## src/rtl/gray_step_sequencer.sv

```systemverilog
// gray_step_sequencer
//   Command-driven 2-bit Gray phase driver for quadrature/stepper outputs.
//   A move command (direction, step count, step period) is accepted over a
//   valid/ready handshake. The phase then advances one Gray step each period
//   until the count is exhausted or the move is aborted. A one-cycle done
//   pulse ends every move. phase and pos persist across moves.
//
// Ports
//   clk         in   clock, rising edge
//   rst         in   asynchronous active-high reset
//   cmd_valid   in   command offered
//   cmd_ready   out  command can be accepted (IDLE only)
//   cmd_dir     in   1 = forward 00->01->11->10, 0 = reverse
//   cmd_steps   in   number of phase steps [CNT_W]
//   cmd_period  in   clock cycles per step, 0 treated as 1 [DIV_W]
//   abort       in   terminate the current move (sampled in RUN only)
//   phase       out  current Gray phase [2]
//   busy        out  move in progress
//   done        out  one-cycle completion pulse
//   aborted     out  high with done when the move was aborted
//   pos         out  signed-less modular position [CNT_W]
//   steps_left  out  steps remaining in the current move [CNT_W]
module gray_step_sequencer #(
  parameter int CNT_W = 16,
  parameter int DIV_W = 16
) (
  input  logic             clk,
  input  logic             rst,
  input  logic             cmd_valid,
  output logic             cmd_ready,
  input  logic             cmd_dir,
  input  logic [CNT_W-1:0] cmd_steps,
  input  logic [DIV_W-1:0] cmd_period,
  input  logic             abort,
  output logic [1:0]       phase,
  output logic             busy,
  output logic             done,
  output logic             aborted,
  output logic [CNT_W-1:0] pos,
  output logic [CNT_W-1:0] steps_left
);

  typedef enum logic [1:0] {
    IDLE = 2'd0,
    RUN  = 2'd1,
    DONE = 2'd2
  } state_t;

  state_t           state;
  state_t           state_nxt;
  logic [DIV_W-1:0] timer;
  logic [DIV_W-1:0] period_q;
  logic             dir_q;
  logic             accept;
  logic             abort_now;
  logic             step_now;

  // One Gray step in the requested direction.
  function automatic logic [1:0] gray_next(input logic [1:0] ph, input logic fwd);
    logic [1:0] nx;
    nx = ph;
    if (fwd) begin
      case (ph)
        2'b00: nx = 2'b01;
        2'b01: nx = 2'b11;
        2'b11: nx = 2'b10;
        default: nx = 2'b00;
      endcase
    end else begin
      case (ph)
        2'b00: nx = 2'b10;
        2'b10: nx = 2'b11;
        2'b11: nx = 2'b01;
        default: nx = 2'b00;
      endcase
    end
    return nx;
  endfunction

  // A zero period would never let the timer expire; run it as one cycle.
  function automatic logic [DIV_W-1:0] period_eff(input logic [DIV_W-1:0] p);
    return (p == '0) ? DIV_W'(1) : p;
  endfunction

  assign cmd_ready = (state == IDLE);
  assign busy      = (state == RUN);
  assign accept    = (state == IDLE) && cmd_valid;
  assign abort_now = (state == RUN) && abort;
  // Abort wins over a step that would fall on the same edge.
  assign step_now  = (state == RUN) && !abort && (timer == '0);

  always_ff @(posedge clk or posedge rst) begin
    if (rst) state <= IDLE;
    else     state <= state_nxt;
  end

  always_comb begin
    state_nxt = state;
    case (state)
      IDLE: if (cmd_valid) state_nxt = (cmd_steps != '0) ? RUN : DONE;
      RUN: begin
        if (abort)                                       state_nxt = DONE;
        else if ((timer == '0) && (steps_left == CNT_W'(1))) state_nxt = DONE;
      end
      DONE:    state_nxt = IDLE;
      default: state_nxt = IDLE;
    endcase
  end

  always_ff @(posedge clk or posedge rst) begin
    if (rst) begin
      phase      <= 2'b00;
      pos        <= '0;
      steps_left <= '0;
      timer      <= '0;
      period_q   <= '0;
      dir_q      <= 1'b0;
      done       <= 1'b0;
      aborted    <= 1'b0;
    end else begin
      done    <= (state_nxt == DONE);
      aborted <= abort_now;
      if (accept) begin
        dir_q      <= cmd_dir;
        period_q   <= period_eff(cmd_period);
        timer      <= period_eff(cmd_period) - DIV_W'(1);
        steps_left <= cmd_steps;
      end else if (step_now) begin
        phase      <= gray_next(phase, dir_q);
        pos        <= dir_q ? (pos + CNT_W'(1)) : (pos - CNT_W'(1));
        steps_left <= steps_left - CNT_W'(1);
        timer      <= period_q - DIV_W'(1);
      end else if ((state == RUN) && !abort) begin
        timer <= timer - DIV_W'(1);
      end
    end
  end

endmodule

```

## config.mk

```make
export PLATFORM = asap7
export DESIGN_NAME = gray_step_sequencer
export DESIGN_NICKNAME = d
export VERILOG_FILES = /design/src/rtl/gray_step_sequencer.sv
export SDC_FILE = /design/constraint.sdc
export NUM_CORES = 1
export LEC_CHECK = 0
export BUFFER_PORTS_ARGS = -buffer_cell BUFx4_ASAP7_75t_R
export CORE_ASPECT_RATIO = 0.5
export CORE_MARGIN = 2
export CORE_UTILIZATION = 45
export CORNER = TC
export DETAILED_ROUTE_END_ITERATION = 8
export HOLD_SLACK_MARGIN = 5.0
export PLACE_DENSITY = 0.69
export SYNTH_ARGS = -nofsm -noshare
export SYNTH_HDL_FRONTEND = slang
export SYNTH_SLANG_ARGS = --single-unit
export TNS_END_PERCENT = 20
```

## constraint.sdc

```tcl
# times in ps, capacitances in fF
create_clock -name clk -period 380 [get_ports clk]
set_input_delay 38 -clock clk [delete_from_list [all_inputs] [get_ports clk]]
set_output_delay 38 -clock clk [all_outputs]
set_load 10 [all_outputs]
```

==> results_tabular.tex <==
\begin{tabular}{lr}
\hline
Metric & Value \\
\hline
\multicolumn{2}{l}{\textbf{Outcome}} \\
\quad Result of the run & completed \\
\multicolumn{2}{l}{\textbf{Logic synthesis}} \\
\quad Post-Synthesis Cells & 488 \\
\quad Post-synthesis cell area & 67.7 µm² \\
\quad Largest cells by area after synthesis & DFFASRHQNx1\_ASAP7\_75t\_R, XNOR2x2\_ASAP7\_75t\_R, AO21x1\_ASAP7\_75t\_R \\
\quad Post-synth top area cell & DFFASRHQNx1\_ASAP7\_75t\_R \\
\quad Per-instance average area after synthesis & 0.139 µm² \\
\quad Count of different cell masters after synthesis & 42 \\
\quad Sequential share of the synthesized area & 39.2\% \\
\quad Flop and latch count out of synthesis & 70 \\
\quad Fraction of registers with async set/reset & 100\% \\
\quad Warning count from the yosys run & 1 \\
\quad Proportion of netlist area held by the largest area contributor & 39.2\% \\
\quad Most frequently used flop master after synthesis & DFFASRHQNx1\_ASAP7\_75t\_R \\
\multicolumn{2}{l}{\textbf{GRT}} \\
\quad Overall fraction of global-route tracks in use & 6.94\% \\
\quad Pin count of the biggest net entering global routing & 37 \\
\quad Vias in the first global route & 4843 \\
\quad Wire length of the first global-routing pass & 2480 µm \\
\quad Overall overflow remaining after global route & 0 \\
\multicolumn{2}{l}{\textbf{Critical path}} \\
\quad Cell at the slowest stage of the critical path & DFFASRHQNx1\_ASAP7\_75t\_R \\
\quad Total buffers and inverters traversed by the critical path & 2 \\
\quad Kind of cell adding the most delay to the critical path & simple AND/OR/NAND/NOR gates \\
\quad Setup slack on the worst flop-to-flop path & 6 ps \\
\quad Cell-by-cell trace of the critical path & BUFx6f, INVx5, OR3x2, OR4x1, OA211x2, AND3x4, AND3x2, XNOR2x2, AO21x1 \\
\quad Data required time of the critical path & 427 ps \\
\quad Critical Path End Type & flop \\
\quad Worst Path Class, Setup & reg -> reg \\
\quad CP max stage delay & 76 ps \\
\quad Largest fanout on the critical path & 11 \\
\quad Crit path arrival time & 421 ps \\
\quad Sort of element at the start of the critical path & flop \\
\multicolumn{2}{l}{\textbf{STA}} \\
\quad Clock tree skew after final layout & 4.32 ps \\
\quad Worst hold slack after final layout & 8.60 ps \\
\quad Final period utilization & 98.4\% \\
\quad Relative slew slack & 47.3\% \\
\quad Setup repair after global routing missed its margin & true \\
\quad F\_max & 2670 MHz \\
\quad Final-report hold violation count & 0 \\
\quad Number of setup violations in the final report & 0 \\
\quad Post-route minimum period & 374 ps \\
\quad Final Max Tran Viols & 0 \\
\quad Transition time of the tightest slew-check pin & 169 ps \\
\multicolumn{2}{l}{\textbf{Power}} \\
\quad Combinational Power Share & 56.9\% \\
\quad Switching power & 0.000554 W \\
\quad Peak ir drop on the vdd network & 3670 µV \\
\quad Power density of the placed cells & 15300 nW/µm² \\
\quad Leakage power summed over all cells & 65.1 nW \\
\quad Clk network pwr share & 12.4\% \\
\quad Sequential power share & 30.7\% \\
\quad Fraction of power spent switching nets & 43.0\% \\
\quad Internal Dissipation & 0.000735 W \\
\multicolumn{2}{l}{\textbf{Cells and area}} \\
\quad Non-filler cells in the finished layout & 735 \\
\quad Diodes inserted & 0 \\
\quad Area added between synthesis and finish & 24.8\% \\
\quad Most frequent cells in the layout & BUFx4\_ASAP7\_75t\_R, DFFASRHQNx1\_ASAP7\_75t\_R, TIEHIx1\_ASAP7\_75t\_R, INVx1\_ASAP7\_75t\_R, AO21x1\_ASAP7\_75t\_R \\
\quad Final design area excluding fillers & 84.4 µm² \\
\quad Final-stage net count & 706 \\
\quad Share of the core filled with cells in the final layout & 58.4\% \\
\quad Fraction of final layout cells with drive strength greater than 1 & 38.6\% \\
\quad Most common cell after layout, fill and taps aside & BUFx4\_ASAP7\_75t\_R \\
\multicolumn{2}{l}{\textbf{Floorplan}} \\
\quad Horiz. Die Dim & 21.3 µm \\
\quad Cell row count & 31 \\
\quad Area of the placeable core & 145 µm² \\
\quad Starting utilization of the core area & 46.8\% \\
\quad Area of the die & 270 µm² \\
\quad Top Ports & 75 \\
\quad Chip Height & 12.7 µm \\
\multicolumn{2}{l}{\textbf{Clocking}} \\
\quad Clock latency of the later-clocked register in the worst-skew pair & 64 ps \\
\quad H-tree depth reported by CTS & 3 \\
\quad Clk sinks & 70 \\
\quad Clock tree from TritonCTS & built \\
\quad Number of buffers on the longest clock path & 2 \\
\quad Reg clk slew, reported paths & 24 ps \\
\quad Number of buffers created by CTS & 9 \\
\quad Clock root buffer & BUFx4\_ASAP7\_75t\_R \\
\multicolumn{2}{l}{\textbf{Drt}} \\
\quad Number of nets still failing antenna checks after routing & 0 \\
\quad Mean routed wirelength per cell & 2.07 µm \\
\quad Total DRC errors in the routed layout & 0 \\
\quad Number of vias per cell & 7.15 \\
\quad First-iteration detailed-routing DRC count & 116 \\
\quad 1st-pass router iterations & 3 \\
\quad Total wire length & 1520 µm \\
\quad Routed via count & 5255 \\
\multicolumn{2}{l}{\textbf{Placement}} \\
\quad Cells after DPL & 702 \\
\quad Placed inst area & 81.2 µm² \\
\quad Detailed Place HPWL & 1170 µm \\
\quad Routability-driven placement congestion ratio & 0.566 \\
\quad Count of buffers inserted at the top-level ports & 74 \\
\multicolumn{2}{l}{\textbf{Run}} \\
\quad Maximum capacitance violations & 0 \\
\multicolumn{2}{l}{\textbf{Worst hold path}} \\
\quad Path type of the worst min-delay path & in -> reg \\
\hline
\end{tabular}
[cells by family (layout without fill, tap and decap cells)]
logic type                 after synthesis  count (layout)  share of synthesized area, %
AOI/OAI and AO/OA                      115             115                          18.6
xor gates and xnor gates                40              40                          9.63
adders and majority gates                1               1                         0.302
buffers and inverters                   81             197                          7.02
DFF                                     70              70                          39.2
other                                    1              70                        0.0646
and+or+nand+nor                        180             180                          25.2
[what timing repair did]
action / in CTS / in global routing
setup endpoints to repair: 1 / 7
pin swaps: 0 / 2
endpoints found under the hold margin: 15 / 2
hold buffers: 15 / 2
setup buffers: 0 / 0
gates resized for setup: 1 / 3
[worst reg2reg max path, stage by stage (launching register included)]
cell	delay [ps]
DFFASRHQNx1_ASAP7_75t_R	76
BUFx6f_ASAP7_75t_R	30
INVx5_ASAP7_75t_R	8
OR3x2_ASAP7_75t_R	41
OR4x1_ASAP7_75t_R	42
OA211x2_ASAP7_75t_R	45
AND3x4_ASAP7_75t_R	40
AND3x2_ASAP7_75t_R	28
XNOR2x2_ASAP7_75t_R	29
AO21x1_ASAP7_75t_R	18
[sequential cells by signal, summed over array words and instances (netlist names)]
signal	flops
dir_q	1
aborted	1
state	1
phase	2
timer	16
pos	16
steps_left	16
done	1
period_q	16
[layout make-up]
type,count,area (µm²)
Tie cell,70,3.06
Multi-Input combinational cell,336,36.7
Timing Repair Buffer,125,12.0
Fill cell,831,60.2
Sequential cell,70,26.5
Tap cell,62,1.81
Clock buffer,12,1.50
Inverter,56,2.54
Clock inverter,4,0.321
[metal layers]
layer / vias up / global-route usage [%] / routed length [µm]
M6: 0 / 0 / 0
M3: 293 / 13.6 / 744
M4: 71 / 2.07 / 107
M5: 0 / 2.18 / 71
M1: 1970 / - / -
M2: 2921 / 15.9 / 597
M7: - / 0 / 0
[power by group through the flow]
stage / combinational [W] / clock, W / sequential [W]
final: 0.000733 / 0.000160 / 0.000395
after global routing: 0.000766 / 0.000170 / 0.000401
after CTS: 0.000733 / 0.000162 / 0.000395
after detailed placement: 0.000729 / 0 / 0.000401
after global placement: 0.000726 / 0 / 0.000400
after floorplan: 0.000594 / 0 / 0.000395
[worst paths after layout]
| kind | start | cells past startpoint | end |
|---|---|---|---|
| setup reg to reg | done$_DFF_PP0_ | 9 | timer[12]$_DFFE_PP0P_ |
| max in group asynchronous | rst | 3 | steps_left[11]$_DFFE_PP0P_ |
| setup / recovery | done$_DFF_PP0_ | 9 | timer[12]$_DFFE_PP0P_ |
| hold / removal | cmd_period[14] | 3 | period_q[14]$_DFFE_PP0P_ |
| min in group asynchronous | rst | 2 | aborted$_DFF_PP0_ |
| hold reg to reg | period_q[15]$_DFFE_PP0P_ | 1 | period_q[15]$_DFFE_PP0P_ |
[cell usage after synthesis (2+ instances only)]
cell type,instances
OAI21x1_ASAP7_75t_R,2
AO21x1_ASAP7_75t_R,46
AND5x1_ASAP7_75t_R,9
DFFASRHQNx1_ASAP7_75t_R,70
XNOR2x1_ASAP7_75t_R,6
XOR2x2_ASAP7_75t_R,2
BUFx6f_ASAP7_75t_R,2
OR5x1_ASAP7_75t_R,6
AOI22x1_ASAP7_75t_R,2
AOI211x1_ASAP7_75t_R,4
OR3x1_ASAP7_75t_R,9
NOR2x1_ASAP7_75t_R,28
AO32x1_ASAP7_75t_R,5
AND3x2_ASAP7_75t_R,3
NAND2x1_ASAP7_75t_R,19
AOI21x1_ASAP7_75t_R,18
XNOR2x2_ASAP7_75t_R,31
OR4x1_ASAP7_75t_R,14
AO21x2_ASAP7_75t_R,3
OA31x2_ASAP7_75t_R,3
OA211x2_ASAP7_75t_R,6
AND4x1_ASAP7_75t_R,21
BUFx2_ASAP7_75t_R,18
INVx1_ASAP7_75t_R,55
AO221x1_ASAP7_75t_R,3
AND3x1_ASAP7_75t_R,29
OA21x2_ASAP7_75t_R,20
BUFx3_ASAP7_75t_R,3
AND2x2_ASAP7_75t_R,34
OR2x2_ASAP7_75t_R,5
[through the flow]
step	setup WS (ps)	total power (W)	setup TNS [ps]
global placement	10.7	0.00113	0
CTS	3.33	0.00129	0
detailed placement	3.20	0.00113	0
finish	5.97	0.00129	0
global route	-1.50	0.00134	-1.78
floorplan	-9.38	0.000989	-9.38
Power figures use the tool's default switching activity.
